## config.mk

```make
export PLATFORM = ihp-sg13g2
export DESIGN_NAME = ft_async_writer_flat
export DESIGN_NICKNAME = d
export VERILOG_FILES = /design/src/rtl/ft_async_writer_if.sv /design/src/rtl/ft_async_writer.sv /design/src/flat_wrapper.sv
export SDC_FILE = /design/constraint.sdc
export NUM_CORES = 1
export LEC_CHECK = 0
export ABC_AREA = 1
export BUFFER_PORTS_ARGS = -buffer_cell sg13g2_buf_2
export CAP_MARGIN = 20
export CORE_MARGIN = 25
export CORE_UTILIZATION = 45
export CTS_CLUSTER_SIZE = 8
export DETAILED_ROUTE_END_ITERATION = 6
export GPL_TIMING_DRIVEN = 0
export SETUP_SLACK_MARGIN = 0.2
export SLEW_MARGIN = 20
export SYNTH_ARGS = -nofsm -noshare
export SYNTH_HDL_FRONTEND = slang
export SYNTH_SLANG_ARGS = --single-unit
```

## constraint.sdc

```tcl
create_clock -name clk -period 1.3 [get_ports clk]
set_input_delay 0.13 -clock clk [delete_from_list [all_inputs] [get_ports clk]]
set_output_delay 0.13 -clock clk [all_outputs]
set_load 0.01 [all_outputs]
```

## src/rtl/ft_async_writer_if.sv

```systemverilog
`default_nettype none
// ============================================================================
// ft_async_writer_if : uP-side write port and FT2232H transmit-side signals
// Rev 1.0
// ============================================================================
interface ft_async_writer_if #(
  parameter int DATA = 8,
  parameter int ADDR = 4
);
  logic            ext_wr;
  logic [DATA-1:0] ext_wr_data;
  logic            ext_full;
  logic [ADDR:0]   ext_level;
  logic            ext_overflow;
  logic            bus_busy;
  logic            TXE_N;
  logic            WR_N;
  logic [DATA-1:0] ft_wr_data;
  logic            ft_data_oe;

  modport master (
    output ext_wr, ext_wr_data, bus_busy, TXE_N,
    input  ext_full, ext_level, ext_overflow, WR_N, ft_wr_data, ft_data_oe
  );

  modport slave (
    input  ext_wr, ext_wr_data, bus_busy, TXE_N,
    output ext_full, ext_level, ext_overflow, WR_N, ft_wr_data, ft_data_oe
  );
endinterface
`default_nettype wire

```

## src/rtl/ft_async_writer.sv

```systemverilog
`default_nettype none
// ============================================================================
// ft_async_writer : FIFO-buffered transmit engine for the FT2232H async 245 bus
// Rev 1.0
// ============================================================================
module ft_async_writer #(
  parameter int DATA       = 8,
  parameter int ADDR       = 4,
  parameter int SETUP_CYC  = 1,
  parameter int PULSE_CYC  = 6,
  parameter int HOLD_CYC   = 1,
  parameter int PRECHG_CYC = 3
) (
  input wire               clk,
  input wire               rst_n,
  ft_async_writer_if.slave ifc
);
  localparam int            c_DEPTH    = 1 << ADDR;
  localparam int            c_CW       = 8;
  localparam logic [ADDR:0] c_FULL_LVL = (ADDR+1)'(c_DEPTH);

  typedef enum logic [2:0] {
    ST_IDLE    = 3'd0,
    ST_SETUP   = 3'd1,
    ST_STROBE  = 3'd2,
    ST_HOLD    = 3'd3,
    ST_RECOVER = 3'd4
  } state_t;

  logic [DATA-1:0] r_mem [c_DEPTH];
  logic [ADDR-1:0] r_wr_ptr, r_rd_ptr;
  logic [ADDR:0]   r_level;
  logic            r_overflow;
  logic            r_txe_meta, r_txe_s;
  state_t          r_state, w_state_nx;
  logic [c_CW-1:0] r_cnt, w_cnt_nx;
  logic            r_wr_n, w_wr_n_nx;
  logic            r_oe, w_oe_nx;
  logic [DATA-1:0] r_data, w_data_nx;
  logic            w_full, w_push, w_pop, w_launch;

  assign w_full   = (r_level == c_FULL_LVL);
  assign w_push   = ifc.ext_wr && !w_full;
  assign w_launch = (r_level != '0) && !r_txe_s && !ifc.bus_busy;

  always_ff @(posedge clk) begin
    if (!rst_n) begin
      r_txe_meta <= 1'b1;
      r_txe_s    <= 1'b1;
    end else begin
      r_txe_meta <= ifc.TXE_N;
      r_txe_s    <= r_txe_meta;
    end
  end

  always_ff @(posedge clk) begin
    if (rst_n && w_push) r_mem[r_wr_ptr] <= ifc.ext_wr_data;
  end

  // Overflow is judged on the pre-edge full flag, so a same-cycle pop does not rescue the byte.
  always_ff @(posedge clk) begin
    if (!rst_n) begin
      r_wr_ptr   <= '0;
      r_rd_ptr   <= '0;
      r_level    <= '0;
      r_overflow <= 1'b0;
    end else begin
      r_overflow <= ifc.ext_wr && w_full;
      if (w_push) r_wr_ptr <= r_wr_ptr + ADDR'(1);
      if (w_pop)  r_rd_ptr <= r_rd_ptr + ADDR'(1);
      case ({w_push, w_pop})
        2'b10:   r_level <= r_level + (ADDR+1)'(1);
        2'b01:   r_level <= r_level - (ADDR+1)'(1);
        default: r_level <= r_level;
      endcase
    end
  end

  always_comb begin
    w_state_nx = r_state;
    w_cnt_nx   = r_cnt;
    w_wr_n_nx  = r_wr_n;
    w_oe_nx    = r_oe;
    w_data_nx  = r_data;
    w_pop      = 1'b0;
    case (r_state)
      ST_IDLE: begin
        if (w_launch) begin
          w_pop      = 1'b1;
          w_data_nx  = r_mem[r_rd_ptr];
          w_oe_nx    = 1'b1;
          w_state_nx = ST_SETUP;
          w_cnt_nx   = c_CW'(SETUP_CYC - 1);
        end
      end
      ST_SETUP: begin
        if (r_cnt == '0) begin
          w_wr_n_nx  = 1'b0;
          w_state_nx = ST_STROBE;
          w_cnt_nx   = c_CW'(PULSE_CYC - 1);
        end else begin
          w_cnt_nx = r_cnt - c_CW'(1);
        end
      end
      ST_STROBE: begin
        if (r_cnt == '0) begin
          w_wr_n_nx  = 1'b1;
          w_state_nx = ST_HOLD;
          w_cnt_nx   = c_CW'(HOLD_CYC - 1);
        end else begin
          w_cnt_nx = r_cnt - c_CW'(1);
        end
      end
      ST_HOLD: begin
        if (r_cnt == '0) begin
          w_oe_nx    = 1'b0;
          w_state_nx = ST_RECOVER;
          w_cnt_nx   = c_CW'(PRECHG_CYC - 1);
        end else begin
          w_cnt_nx = r_cnt - c_CW'(1);
        end
      end
      ST_RECOVER: begin
        if (r_cnt == '0) w_state_nx = ST_IDLE;
        else             w_cnt_nx   = r_cnt - c_CW'(1);
      end
      default: begin
        w_state_nx = ST_IDLE;
        w_wr_n_nx  = 1'b1;
        w_oe_nx    = 1'b0;
      end
    endcase
  end

  always_ff @(posedge clk) begin
    if (!rst_n) begin
      r_state <= ST_IDLE;
      r_cnt   <= '0;
      r_wr_n  <= 1'b1;
      r_oe    <= 1'b0;
      r_data  <= '0;
    end else begin
      r_state <= w_state_nx;
      r_cnt   <= w_cnt_nx;
      r_wr_n  <= w_wr_n_nx;
      r_oe    <= w_oe_nx;
      r_data  <= w_data_nx;
    end
  end

  assign ifc.ext_full     = w_full;
  assign ifc.ext_level    = r_level;
  assign ifc.ext_overflow = r_overflow;
  assign ifc.WR_N         = r_wr_n;
  assign ifc.ft_wr_data   = r_data;
  assign ifc.ft_data_oe   = r_oe;
endmodule
`default_nettype wire

```

## src/flat_wrapper.sv

```systemverilog
// flat-port wrapper written by rule: the top's interface ports become plain ports
module ft_async_writer_flat 
#(
  parameter int DATA       = 8,
  parameter int ADDR       = 4,
  parameter int SETUP_CYC  = 1,
  parameter int PULSE_CYC  = 6,
  parameter int HOLD_CYC   = 1,
  parameter int PRECHG_CYC = 3
)
  (clk, rst_n, ifc_ext_wr, ifc_ext_wr_data, ifc_bus_busy, ifc_TXE_N, ifc_ext_full, ifc_ext_level, ifc_ext_overflow, ifc_WR_N, ifc_ft_wr_data, ifc_ft_data_oe);
  ft_async_writer_if #(.DATA(DATA), .ADDR(ADDR)) ifc_i ();
  input wire clk;
  input wire rst_n;
  input wire logic [$bits(ifc_i.ext_wr)-1:0] ifc_ext_wr;
  input wire logic [$bits(ifc_i.ext_wr_data)-1:0] ifc_ext_wr_data;
  input wire logic [$bits(ifc_i.bus_busy)-1:0] ifc_bus_busy;
  input wire logic [$bits(ifc_i.TXE_N)-1:0] ifc_TXE_N;
  output wire logic [$bits(ifc_i.ext_full)-1:0] ifc_ext_full;
  output wire logic [$bits(ifc_i.ext_level)-1:0] ifc_ext_level;
  output wire logic [$bits(ifc_i.ext_overflow)-1:0] ifc_ext_overflow;
  output wire logic [$bits(ifc_i.WR_N)-1:0] ifc_WR_N;
  output wire logic [$bits(ifc_i.ft_wr_data)-1:0] ifc_ft_wr_data;
  output wire logic [$bits(ifc_i.ft_data_oe)-1:0] ifc_ft_data_oe;
  assign ifc_i.ext_wr = ifc_ext_wr;
  assign ifc_i.ext_wr_data = ifc_ext_wr_data;
  assign ifc_i.bus_busy = ifc_bus_busy;
  assign ifc_i.TXE_N = ifc_TXE_N;
  assign ifc_ext_full = ifc_i.ext_full;
  assign ifc_ext_level = ifc_i.ext_level;
  assign ifc_ext_overflow = ifc_i.ext_overflow;
  assign ifc_WR_N = ifc_i.WR_N;
  assign ifc_ft_wr_data = ifc_i.ft_wr_data;
  assign ifc_ft_data_oe = ifc_i.ft_data_oe;
  ft_async_writer #(.DATA(DATA), .ADDR(ADDR), .SETUP_CYC(SETUP_CYC), .PULSE_CYC(PULSE_CYC), .HOLD_CYC(HOLD_CYC), .PRECHG_CYC(PRECHG_CYC)) u_core (.clk(clk), .rst_n(rst_n), .ifc(ifc_i));
endmodule
```

== Word level (Yosys, flattened, before mapping) ==
Memories as Yosys holds them, arrays and structs flattened. A register that Yosys moved wholly into a read port is not among the register bits.
Cells that the tools add are included.

* $add $sub $neg: 5
* Multiply operators: 0
* Div/mod/pow operators: 0
* $lt $le $gt $ge: 0
* Equality and inequality tests: 13
* Shift-type cells: 0
* Muxes and demuxes: 22
* Bitwise gates (word level): 2
* Reductions and logical operators: 21

{| class="wikitable"
|+ Operator list
! kind !! number
|-
| 2-to-1 mux 8 bit || 5
|-
| case mux 8 bit (5 select lines) || 1
|-
| 2-to-1 mux 3 bit || 5
|-
| case mux 3 bit (5 select lines) || 1
|-
| inequality test 2 x 1 -> 1 bit (second input constant) || 5
|-
| case mux 5 bit (2 select lines) || 1
|-
| nonzero test 5 bit || 2
|-
| AND reduction 3 bit || 3
|-
| adder 4 x 1 -> 4 bit (second input constant) || 2
|-
| logical NOT 8 bit || 1
|-
| subtractor 8 x 1 -> 8 bit (second input constant) || 1
|-
| 2-to-1 mux 1 bit || 7
|-
| equality test 3 x 2 -> 1 bit (second input constant) || 2
|-
| case mux 1 bit (3 select lines) || 2
|-
| OR reduction 3 bit || 2
|-
| adder 5 x 1 -> 5 bit (second input constant) || 1
|-
| equality test 5 bit (second input constant) || 1
|-
| logical AND 1 bit || 5
|-
| AND reduction 5 bit || 1
|-
| subtractor 5 x 1 -> 5 bit (second input constant) || 1
|-
| logical NOT 1 bit || 4
|-
| equality test 3 x 1 -> 1 bit (second input constant) || 1
|-
| equality test 3 bit (second input constant) || 1
|-
| logical NOT 3 bit || 1
|-
| 6 further kinds || 7
|}

* Bits in registers: 29
* Bits in latches: 0
* Bits in writable memories: 128
* Bits in read-only memories: 0
* Input bits: 13
* Output and inout port bits: 17
* Word-level logic and storage cells: 74
* Memories kept: 1

{| class="wikitable"
|+ Memories
! memory !! depth !! width !! read ports !! clocked after Yosys merged registers in !! wr ports !! RTL line !! text
|-
| u_core.r_mem || 16 || 8 || 1 || 1 || 1 || ft_async_writer.sv:30 || <nowiki>logic [DATA-1:0] r_mem [c_DEPTH];</nowiki>
|}

== Logic depth before layout (Yosys ltp) ==
Gate-level depths: netlist (run 1).

* Word-level depth: 7
* Gate-level depth with buffers: 14
* Gate-level depth less buffers: 13

== Least setup slack after synthesis (run 1) ==
OpenSTA, ideal clock, no wires.

* Kind: register to register
* From: register u_core.r_level[0], in the netlist u_core.ifc.ext_level[0]
* To: register u_core.r_level[4], in the netlist u_core.ifc.ext_level[4]
* Arrival: 1.115 ns
* Path slack: 0.065 ns
* Cell stages (with the launch flop): 15
* Buffers on the path: 3
* Clock period less this slack: 1.235 ns
* Path through: dfrbpq_1 buf_4 nor2_2 nand3_1 nand2_1 buf_8 nand3_1 buf_4 nand2_1 a21oi_2 nor2b_1 nor2b_1 nand3_1 nand2_1 nor2_1

* Longest elaborated chain between the ends: 7
* Elaborated cells on any way between the ends: 14
* Classes of those cells: add/sub (2); eq/ne (3); mux (3); reduce/logical (6)

{| class="wikitable"
|+ Ends and longest elaborated chain
! item !! RTL line !! text
|-
| from (decl) || ft_async_writer.sv:32 || <nowiki>logic [ADDR:0] r_level;</nowiki>
|-
| from (signal assigned) || ft_async_writer.sv:72 || <nowiki>2'b10: r_level <= r_level + (ADDR+1)'(1);</nowiki>
|-
| from (signal assigned) || ft_async_writer.sv:73 || <nowiki>2'b01: r_level <= r_level - (ADDR+1)'(1);</nowiki>
|-
| from (signal assigned) || ft_async_writer.sv:74 || <nowiki>default: r_level <= r_level;</nowiki>
|-
| nonzero test 5 bit || ft_async_writer.sv:44 || <nowiki>assign w_launch = (r_level != '0) && !r_txe_s && !ifc.bus_busy;</nowiki>
|-
| logical AND 1 bit (2 in series) || ft_async_writer.sv:44 ||
|-
| 2-to-1 mux 1 bit || ft_async_writer.sv:88 || <nowiki>if (w_launch) begin</nowiki>
|-
| 2-to-1 mux 1 bit || ft_async_writer.sv:86 || <nowiki>case (r_state)</nowiki>
|-
| equality test 2 x 1 -> 1 bit / equality test 2 bit (equally long branches) || ft_async_writer.sv:71 || <nowiki>case ({w_push, w_pop})</nowiki>
|-
| case mux 5 bit (2 select lines) / nonzero test 2 bit (equally long branches) || n/a ||
|}

Parallel ways exist; a longest one is shown, timed or not.
A chain may end at the register's enable or synchronous reset.

== Worst setup path after layout (run 1) ==
* From: register u_core.r_cnt[0]
* To: register u_core.r_cnt[4]

* Longest elaborated chain between the ends: 3
* Elaborated cells on any way between the ends: 9
* Classes of those cells: add/sub (1); eq/ne (1); mux (5); reduce/logical (2)

{| class="wikitable"
|+ Ends and longest elaborated chain
! item !! RTL line !! text
|-
| from (decl) || ft_async_writer.sv:36 || <nowiki>logic [c_CW-1:0] r_cnt, w_cnt_nx;</nowiki>
|-
| from (signal assigned) || ft_async_writer.sv:144 || <nowiki>r_cnt <= w_cnt_nx;</nowiki>
|-
| subtractor 8 x 1 -> 8 bit / logical NOT 8 bit (equally long branches) || n/a ||
|-
| 2-to-1 mux 8 bit (tied with other cells) || ft_async_writer.sv:124 || <nowiki>if (r_cnt == '0) w_state_nx = ST_IDLE;</nowiki>
|-
| case mux 8 bit (5 select lines) / AND reduction 3 bit (equally long branches) || n/a ||
|}

Parallel ways exist; a longest one is shown, timed or not. The select of a mux whose other input is x is not followed.

==> qor.yml, run 1 <==
crit_required_ns: 1.56
first_iter_violations: 513
p_comb_frac: 0.149
avgSynthCellArea_um2: 16.0
first_pass_iters: 5
nets: 1334
p_seq_frac: 0.497
syn_to_final_growth_pct: 44.1
hold_path_class: "primary input to register"
power_frac_clock: 0.354
drv_fanout: 1
cts_buffer_depth: 3
cts_root_buf: "buf_8"
synthTopCellsByArea: "dfrbpq_1 56%, o21ai_1 9.5%, nand2_1 8.8%, nand3_1 5.2%, nand2b_1 4.0%"
row_count: 47
cts_num_sinks: 165
clk_latency_ns: 0.38
max_cap_viol_count: 0
cellInternalPower_mw: 12.2
vias: 7593
stdcell_count: 1326
synth_top_cell_area_share: 0.555
slew_headroom: 0.853
cts_buffers: 49
grtUsagemetal4: 0.00117
drv_slew: 0
dieWidth_um: 230
start_util: 0.458
antenna_found_initial: 0
path_clk_slew_ns: 0.03
status: "finished, violations left"
p_sw_mw: 3.09
hpwlAfterDp_mm: 24.3
taps: 0
power.density_nw_per_um2: 728
arrival_ns: 1.77
wl_per_cell_um: 27.0
grt_first_pass_wirelength_mm: 52.8
whs_ns: 0.0194
place_inst: 1155
synth-seq-area-share: 0.555
criticalPathCategory: "register to register"
syn_area_um2: 14600
yosys_warnings: 1
synth_flop_cell: "dfrbpq_1"
fmax_mhz: 663
final-setup-viol-count: 83
nFillCells: 1497
grt_overflow_total: 0
die-area_um2: 52800
rsz0062_at_grt: "true"
swShare: 0.203
antenna_left: 0
grt_usage: 0.0894
grt_use_metal3: 0.139
placedInstanceArea_um2: 16400
skew_ns: 0.0112
synth.ff_latch_count: 165
end_kind: "register"
p_leak_nw: 853
finalHoldViolations: 0
post-route-drc-count: 0
crit_top_cell: "buf_1"
cp_slowest_cell: "dfrbpq_2"
violations: "max-fanout violations, negative setup slack"
multi_input_area_um2: 5890
cp_slowest_stage_delay_ns: 0.18
drive_above_1_share: 0.234
cts_tree: "built"
die_y_um: 230
ir_drop_v: 0.0121
core_region_area_um2: 31800
worstMarginPinSlew_ns: 0.369
period_share: 1.16
synth_area_leader_cell: "dfrbpq_1"
seq_area_um2: 8100
use_metal2: 0.227
cp_cell_sequence: "nor3_2, nand2_2, buf_1, buf_1, buf_1, buf_1, buf_1, buf_1, buf_1, buf_1, buf_1, buf_1, buf_1, buf_1, buf_2, nor3_2, nor3_2"
final_area_um2: 21000
syn_inst: 910
routed_wl_mm: 35.8
min_period_ns: 1.51
top_usage_layer: "Metal2"
h-tree-depth: 5
first_global_vias: 7473
grt_max_degree: 17
io_pins: 30
portBuffers: 28
cp-start-kind: "register"
gp_congestion: 0.482
routed_via_density: 5.73
num_antenna_cells: 0
worst-path-max-fanout: 2
finalWorstSetupSlack_ns: -0.209
synth_cell_types: 30
dp_slack_ns: -0.574
==> cells by family after synthesis <==
| kind of cell | Yosys count | synth area share |
|---|---|---|
| simple gates | 422 | 0.246 |
| compound gates | 218 | 0.138 |
| flops | 165 | 0.555 |
| buf+inv | 100 | 0.0562 |
| xor+xnor | 4 | 0.00399 |
| other cells | 1 | 0.000499 |
==> per-stage QoR <==
stage          power (mW)   util  TNS [ns]
2_1_floorplan        8.66      -         0
3_3_place_gp         9.00  0.504    -20.80
3_5_place_dp         9.07  0.516    -64.55
4_1_cts              15.0  0.645     -5.76
5_1_grt              15.8  0.660    -16.91
6_report             15.3  0.660     -1.68
==> layer usage <==
metal   wire length, um  share of wire
Metal4             1790          0.050
Metal2            18800           0.53
Metal3            15200           0.42
Metal5               14        0.00039
==> worst max-delay path: cells and delay by family, from the launching register on <==
kind	cells	cell delay, ns
buffers and inverters	13	0.89
and+or+nand+nor	4	0.34
DFF	1	0.18
==> worst paths after layout <==
check,slack [ns],endpoint,depth (start not counted),start
worst min register to register,0.27,u_core.r_txe_s,1,u_core.r_txe_meta
worst max register to register,-0.21,u_core.r_cnt[4],17,u_core.r_cnt[0]
worst max-delay path,-0.21,u_core.r_cnt[4],17,u_core.r_cnt[0]
worst min-delay path,0.02,u_core.r_rd_ptr[0],3,rst_n
==> cell type report <==
cell class / instances / share of cell area
timing repair buffer: 196 / 0.145
tie: 165 / 0.0571
buffer: 55 / 0.0431
multi-input combinational: 644 / 0.281
clock buffer: 51 / 0.0724
clock inverter: 5 / 0.00130
sequential: 165 / 0.386
inverter: 45 / 0.0142
==> power by group through the flow <==
stage | Clock, mW | Sequential [mW] | Combinational, mW
finish | 5.41 | 7.58 | 2.28
CTS | 5.41 | 7.58 | 2.05
global placement | 0 | 7.63 | 1.37
detailed placement | 0 | 7.64 | 1.43
global route | 5.66 | 7.61 | 2.49
floorplan | 0 | 7.60 | 1.06
==> registers in the layout, summed over array words and instances (netlist names), 3 cells and up <==
signal and cells:
u_core.r_wr_ptr 4, u_core.ifc.ft_wr_data 8, u_core.r_rd_ptr 4, u_core.r_mem 128, u_core.ifc.ext_level 5, u_core.r_state 3, u_core.r_cnt 8
==> synthesized netlist by cell type (7+ instances only) <==
library cell    n
a21oi_1        55
and2_1          7
buf_1          33
buf_4          18
dfrbpq_1      165
inv_1          43
nand2_1       177
nand2_2        22
nand2b_1       64
nand3_1        84
nor2_1         31
nor3_1         16
o21ai_1       153
==> repair_timing <==
item                                   in CTS  in global routing
setup endpoints to repair                 163                161
endpoints found under the hold margin       2                  0
gates resized for setup                   238                 62
hold buffers                                2                  0
pin swaps                                  58                 43
setup buffers                             100                 13
==> placed cells by master, fill, tap and decap left out, types with 19 or more instances in the layout <==
cell      synthesis  layout
a21oi_1          55      38
buf_16            0      42
nand2_1         177     163
o21ai_1         153     153
nand2_2          22      36
nand2b_1         64      64
nor2_1           31      19
nand3_1          84      84
tiehi             1     165
dfrbpq_1        165     156
buf_1            33      97
buf_8             2      91
buf_2             2      62
inv_1            43      40
Power figures use the tool's default switching activity.
==> inputs of run 2 (changes only) <==
--- a/config.mk
+++ b/config.mk
@@ -6,12 +6,12 @@
 export NUM_CORES = 1
 export LEC_CHECK = 0
 export ABC_AREA = 1
-export BUFFER_PORTS_ARGS = -buffer_cell sg13g2_buf_2
 export CAP_MARGIN = 20
 export CORE_MARGIN = 25
 export CORE_UTILIZATION = 45
 export CTS_CLUSTER_SIZE = 8
 export DETAILED_ROUTE_END_ITERATION = 6
+export DONT_BUFFER_PORTS = 1
 export GPL_TIMING_DRIVEN = 0
 export SETUP_SLACK_MARGIN = 0.2
 export SLEW_MARGIN = 20
==> constraint.sdc (replaced) <==
create_clock -name clk -period 1.8 [get_ports clk]
set_input_delay 0.18 -clock clk [delete_from_list [all_inputs] [get_ports clk]]
set_output_delay 0.18 -clock clk [all_outputs]
set_load 0.01 [all_outputs]
==> run 2 against run 1 <==
  * The run ends with max-fanout violations unresolved
  * Maximum frequency is 1.9% lower
  * Worst setup slack better by 0.47 ns
  * Sequential share of layout area is 6.0 points higher
  * Via count is 6.6% lower
  * Design area is 14% lower
  * Clock power is 29% lower
  * Global-route usage is 0.51 points lower
  * Total power is 32% lower
  * Sequential power is 28% lower
  * Largest cell class unchanged
  * Largest power group unchanged
==> qor.yml, run 2 (same netlist as run 1, synthesis figures left out) <==
status: "finished, violations left"
violations: "max-fanout violations"
crit_required_ns: 2.05  # +0.49 ns
finalHoldViolations: 0  # unchanged
top_register: "u_core.r_mem"
hpwlAfterDp_mm: 24.5  # +0.74%
vias: 7095  # -6.6%
power_frac_clock: 0.370  # +0.016
largest_reg_flops: 128  # unchanged
regToRegSetupSlack_ns: 0.26  # +0.47 ns
final_common_cell: "nand2_1"
fmax_mhz: 650  # -1.9%
nets: 1224  # -8.2%
power.density_nw_per_um2: 575  # -21%
worst-path-max-fanout: 8  # +6
rsz0062_at_grt: "false"
portBuffers: 0  # -100%
drv_slew: 0  # unchanged
final_util: 0.570  # -0.0893
drive_above_1_share: 0.132  # -0.102
start_util: 0.458  # unchanged
grt_first_pass_wirelength_mm: 49.0  # -7.3%
p_comb_frac: 0.105  # -0.044
final-setup-viol-count: 0  # -100%
clk_latency_ns: 0.38  # about the same
cellInternalPower_mw: 8.43  # -31%
die_y_um: 230  # unchanged
cts_buffers: 49  # unchanged
swShare: 0.192  # -0.0108
antenna_found_initial: 0  # unchanged
skew_ns: 0.00629  # -0.00488 ns
path_clk_slew_ns: 0.02  # about the same
worstMarginPinSlew_ns: 0.387  # +0.0184 ns
cts_buffer_depth: 3  # unchanged
first_pass_iters: 5  # unchanged
grt_max_degree: 17  # unchanged
cts_num_sinks: 165  # unchanged
period_share: 0.854  # -0.306
cts_root_buf: "buf_8"
routed_via_density: 5.84  # +2.1%
highest_layer: "Metal4"
syn_to_final_growth_pct: 24.6
cts_tree: "built"
hold_path_class: "primary input to register"
die-area_um2: 52800  # unchanged
slew_headroom: 0.845  # -0.00735
end_kind: "register"
cp-start-kind: "register"
first_iter_violations: 505  # -1.6%
num_antenna_cells: 0  # unchanged
io_pins: 30  # unchanged
dr_wl_metal4_mm: 1.77  # -1.1%
p_sw_mw: 2.00  # -35%
routed_wl_mm: 33.0  # -7.9%
arrival_ns: 1.78  # about the same
row_count: 47  # unchanged
criticalPathCategory: "register to register"
gp_congestion: 0.498  # +3.5%
nFillCells: 1736  # +16%
antenna_left: 0  # unchanged
min_period_ns: 1.54  # +0.0294 ns
grt_usage: 0.0844  # -0.00507
taps: 0  # unchanged
dieWidth_um: 230  # unchanged
drt-metal2-wl_mm: 16.6  # -12%
total_power_mw: 10.4  # -32%
first_global_vias: 6985  # -6.5%
final_cell_mix: "176 x nand2_1, 165 x tiehi, 160 x dfrbpq_1"
p_seq_frac: 0.526  # +0.029
drv_fanout: 1  # unchanged
grt_overflow_total: 0  # unchanged
p_leak_nw: 955  # +12%
h-tree-depth: 5  # unchanged
post-route-drc-count: 0  # unchanged
max_cap_viol_count: 0  # unchanged
wl_per_cell_um: 27.1  # +0.64%
route.metal3.wl_mm: 14.6  # -3.7%
core_region_area_um2: 31800  # unchanged
ir_drop_v: 0.0254  # +110%
## run 2: timing repair
| action | CTS | global route |
|---|---|---|
| hold buffers | 2 | 0 |
| setup buffers | 19 | 12 |
| endpoints found under the hold margin | 2 | 0 |
| pin swaps | 5 | 16 |
| setup endpoints to repair | 141 | 130 |
| gates cloned | 0 | 0 |
| resized for setup | 32 | 23 |
## run 2: cell type report
type	instances	area, um^2	share of cell area
clock inverters	5	27.2	0.00150
tie cells	165	1200	0.0660
inverters	45	254	0.0140
repair buffers	86	802	0.0442
multi-input cells	644	5680	0.313
plain buffers	55	581	0.0320
clock buffers	49	1500	0.0829
flip-flops and latches	165	8090	0.446
## run 2: power groups by stage
stage / registers, mW / clock network [mW] / logic (mW)
2_1_floorplan: 5.49 / 0 / 0.744
3_3_place_gp: 5.52 / 0 / 0.945
3_5_place_dp: 5.52 / 0 / 0.985
4_1_cts: 5.48 / 3.87 / 1.02
5_1_grt: 5.50 / 4.05 / 1.21
6_report: 5.48 / 3.86 / 1.09
## run 2: worst paths after layout
check	from	end	depth (start not counted)
setup / recovery	u_core.r_rd_ptr[0]	u_core.ifc.ft_wr_data[5]	12
hold / removal	rst_n	u_core.r_rd_ptr[0]	3
setup reg to reg	u_core.r_rd_ptr[0]	u_core.ifc.ft_wr_data[5]	12
hold reg to reg	u_core.r_txe_meta	u_core.r_txe_s	1
## run 2: metrics by stage
stage	hold WS (ns)	std cells	setup TNS, ns	area, um^2	setup slack (ns)
floorplan	0.253	1074	0	15700	0.565
global placement	0.254	1074	0	15700	0.169
detailed placement	0.259	1127	-8.29	16100	-0.138
CTS	0.0206	1202	0	18000	0.201
global route	0.0388	1214	0	18100	0.181
finish	0.0481	1214	0	18100	0.262
## run 2: layer usage
metal,GRT usage,up-vias
Metal5,0,-
Metal4,0.00385,0
Metal3,0.136,237
Metal2,0.205,3236
Metal1,-,3622
## run 2: worst max-delay path, cell delays in order (launching register included)
cell      delay, ns
dfrbpq_1       0.17
buf_2          0.08
buf_2          0.14
inv_2          0.07
buf_1          0.14
buf_4          0.14
nand2b_1       0.05
nand3_1        0.14
nand3_1        0.12
nand3_1        0.14
a21oi_2        0.12
a21oi_1        0.05
nor2_1         0.06
==> inputs of run 3 (changes only) <==
--- a/config.mk
+++ b/config.mk
@@ -8,11 +8,12 @@
 export ABC_AREA = 1
 export CAP_MARGIN = 20
 export CORE_MARGIN = 25
-export CORE_UTILIZATION = 45
+export CORE_UTILIZATION = 61
 export CTS_CLUSTER_SIZE = 8
 export DETAILED_ROUTE_END_ITERATION = 6
 export DONT_BUFFER_PORTS = 1
 export GPL_TIMING_DRIVEN = 0
+export PLACE_DENSITY = 0.81
 export SETUP_SLACK_MARGIN = 0.2
 export SLEW_MARGIN = 20
 export SYNTH_ARGS = -nofsm -noshare
==> run 3 against run 2 <==
  * Register-to-register slack barely moved
  * Sequential share of layout area fell by 0.097 points
  * Global-route usage rose by 2.0 points
  * Count of clock-buffer cells in the layout did not move
  * Core utilization rose by 21 points
  * Die area fell by 21%
  * The run still ends with max-fanout violations unresolved
  * Worst setup slack got worse by 0.0070 ns
  * Total power rose by 0.79%
  * Maximum frequency fell by 0.45%
  * Largest power group unchanged
  * Largest cell class unchanged
==> qor.yml, run 3 (same netlist as run 1, synthesis figures left out) <==
status: "finished, violations left"
violations: "max-fanout violations"
portBuffers: 0  # unchanged
antenna_left: 0  # unchanged
worst-path-max-fanout: 3  # -5
wl_per_cell_um: 26.8  # -1.4%
nFillCells: 943  # -46%
gp_congestion: 0.497  # -0.28%
final_cell_mix: "176 x nand2_1, 165 x tiehi, 159 x dfrbpq_1"
largest_reg_flops: 128  # unchanged
post-route-drc-count: 0  # unchanged
nets: 1230  # +0.49%
p_sw_mw: 2.04  # +1.7%
cts_buffer_depth: 3  # unchanged
end_kind: "register"
grt_max_degree: 17  # unchanged
die-area_um2: 41800  # -21%
swShare: 0.194  # +0.00169
taps: 0  # unchanged
final_common_cell: "nand2_1"
first_pass_iters: 5  # unchanged
final-setup-viol-count: 0  # unchanged
arrival_ns: 1.79  # about the same
p_seq_frac: 0.522  # -0.004
finalHoldViolations: 0  # unchanged
max_cap_viol_count: 0  # unchanged
core_region_area_um2: 23200  # -27%
dp_slack_ns: -0.147  # -0.00939 ns
die_y_um: 204  # -11%
grt_usage: 0.104  # +0.0197
ir_drop_v: 0.0167  # -34%
crit_top_cell: "buf_1"
syn_to_final_growth_pct: 24.9
cts_tree: "built"
hold_path_class: "primary input to register"
worstMarginPinSlew_ns: 0.380  # -0.00780 ns
cp-start-kind: "register"
first_iter_violations: 661  # +31%
cts_buffers: 49  # unchanged
grt_first_pass_wirelength_mm: 49.4  # +0.90%
p_comb_frac: 0.112  # +0.007
stdcell_count: 1220  # +0.49%
cp_slowest_cell: "dfrbpq_2"
vias: 7365  # +3.8%
h-tree-depth: 5  # unchanged
grt_overflow_total: 0  # unchanged
whs_ns: 0.0907  # +0.0426 ns
crit_required_ns: 2.05  # about the same
cp_cell_sequence: "nor3_2, buf_1, buf_1, buf_1, buf_1, buf_1, buf_1, buf_1, buf_1, buf_1, buf_1, buf_1, buf_1, buf_1, inv_1, nand2_1, a21oi_1, nor2_2"
finalWorstSetupSlack_ns: 0.255  # -0.00701 ns
criticalPathCategory: "register to register"
cellInternalPower_mw: 8.48  # +0.58%
slew_headroom: 0.849  # +0.00311
critPathBufInv: 14  # +9
antenna_found_initial: 0  # unchanged
clk_latency_ns: 0.37  # about the same
crit_family: "buffers and inverters"
power.density_nw_per_um2: 578  # +0.55%
path_clk_slew_ns: 0.03  # about the same
io_pins: 30  # unchanged
dr_wl_metal4_mm: 2.70  # +53%
drv_fanout: 1  # unchanged
cts_root_buf: "buf_8"
routed_via_density: 6.04  # +3.3%
p_leak_nw: 441  # -54%
cp_slowest_stage_delay_ns: 0.19  # +0.02 ns
num_antenna_cells: 0  # unchanged
skew_ns: 0.00803  # +0.00174 ns
start_util: 0.627  # +0.169
rsz0062_at_grt: "false"
place_inst: 1127  # unchanged
dieWidth_um: 204  # -11%
final_util: 0.783  # +0.213
drv_slew: 0  # unchanged
route.metal3.wl_mm: 14.7  # +0.47%
cts_num_sinks: 165  # unchanged
period_share: 0.858  # +0.00389
row_count: 40  # -15%
drt-metal2-wl_mm: 15.2  # -8.3%
fmax_mhz: 647  # -0.45%
power_frac_clock: 0.366  # -0.004
top_register: "u_core.r_mem"
hpwlAfterDp_mm: 23.6  # -3.5%
routed_wl_mm: 32.7  # -0.89%
drive_above_1_share: 0.127  # -0.00475
min_period_ns: 1.54  # +0.00701 ns
total_power_mw: 10.5  # +0.79%
first_global_vias: 7135  # +2.1%
## run 3: cell types whose count changed in the layout (fill, tap and decap cells not counted), sizes merged
cell,before,now
buf,188,194
## run 3: per-stage QoR
stage	setup TNS, ns	area, um^2
finish	0	18200
CTS	0	17900
global placement	0	15700
floorplan	0	15700
global route	0	18200
detailed placement	-6.92	16100
## run 3: cell type report
type,instances,area [um^2],share of cell area
Buffer,55,575,0.0316
Clock buffer,49,1500,0.0827
Clock inverter,5,27.2,0.00150
Inverter,45,254,0.0140
Multi-Input combinational cell,644,5670,0.312
Sequential cell,165,8090,0.445
Tie cell,165,1200,0.0659
Timing Repair Buffer,92,864,0.0475
## run 3: timing repair
action                                 CTS  global route
resized for setup                       26            25
hold buffers                             2             0
setup endpoints to repair              140           133
cloned                                   0             0
setup buffers                           16            21
endpoints found under the hold margin    2             0
pin swaps                                5            15
## run 3: per-layer routing
metal	vias up	global-route usage	part of all wire
Metal3	391	0.169	0.45
Metal1	3628	-	-
Metal2	3336	0.252	0.47
Metal4	10	0.00431	0.083
Metal5	-	0	0.0026
## run 3: power by group through the flow
stage	combinational (mW)	clock [mW]	sequential, mW
finish	1.17	3.85	5.49
global route	1.31	4.04	5.51
CTS	1.00	3.86	5.48
detailed placement	0.976	0	5.52
global placement	0.925	0	5.51
floorplan	0.744	0	5.49
## run 3: final timing paths
path	from	endpoint	slack, ns	depth (start not counted)
worst max-delay path	u_core.r_cnt[2]	u_core.r_cnt[2]	0.26	18
worst max register to register	u_core.r_cnt[2]	u_core.r_cnt[2]	0.26	18
worst min-delay path	ifc_ext_wr_data[6]	u_core.r_mem[7][6]	0.09	2
worst min register to register	u_core.r_mem[5][7]	u_core.r_mem[5][7]	0.29	2
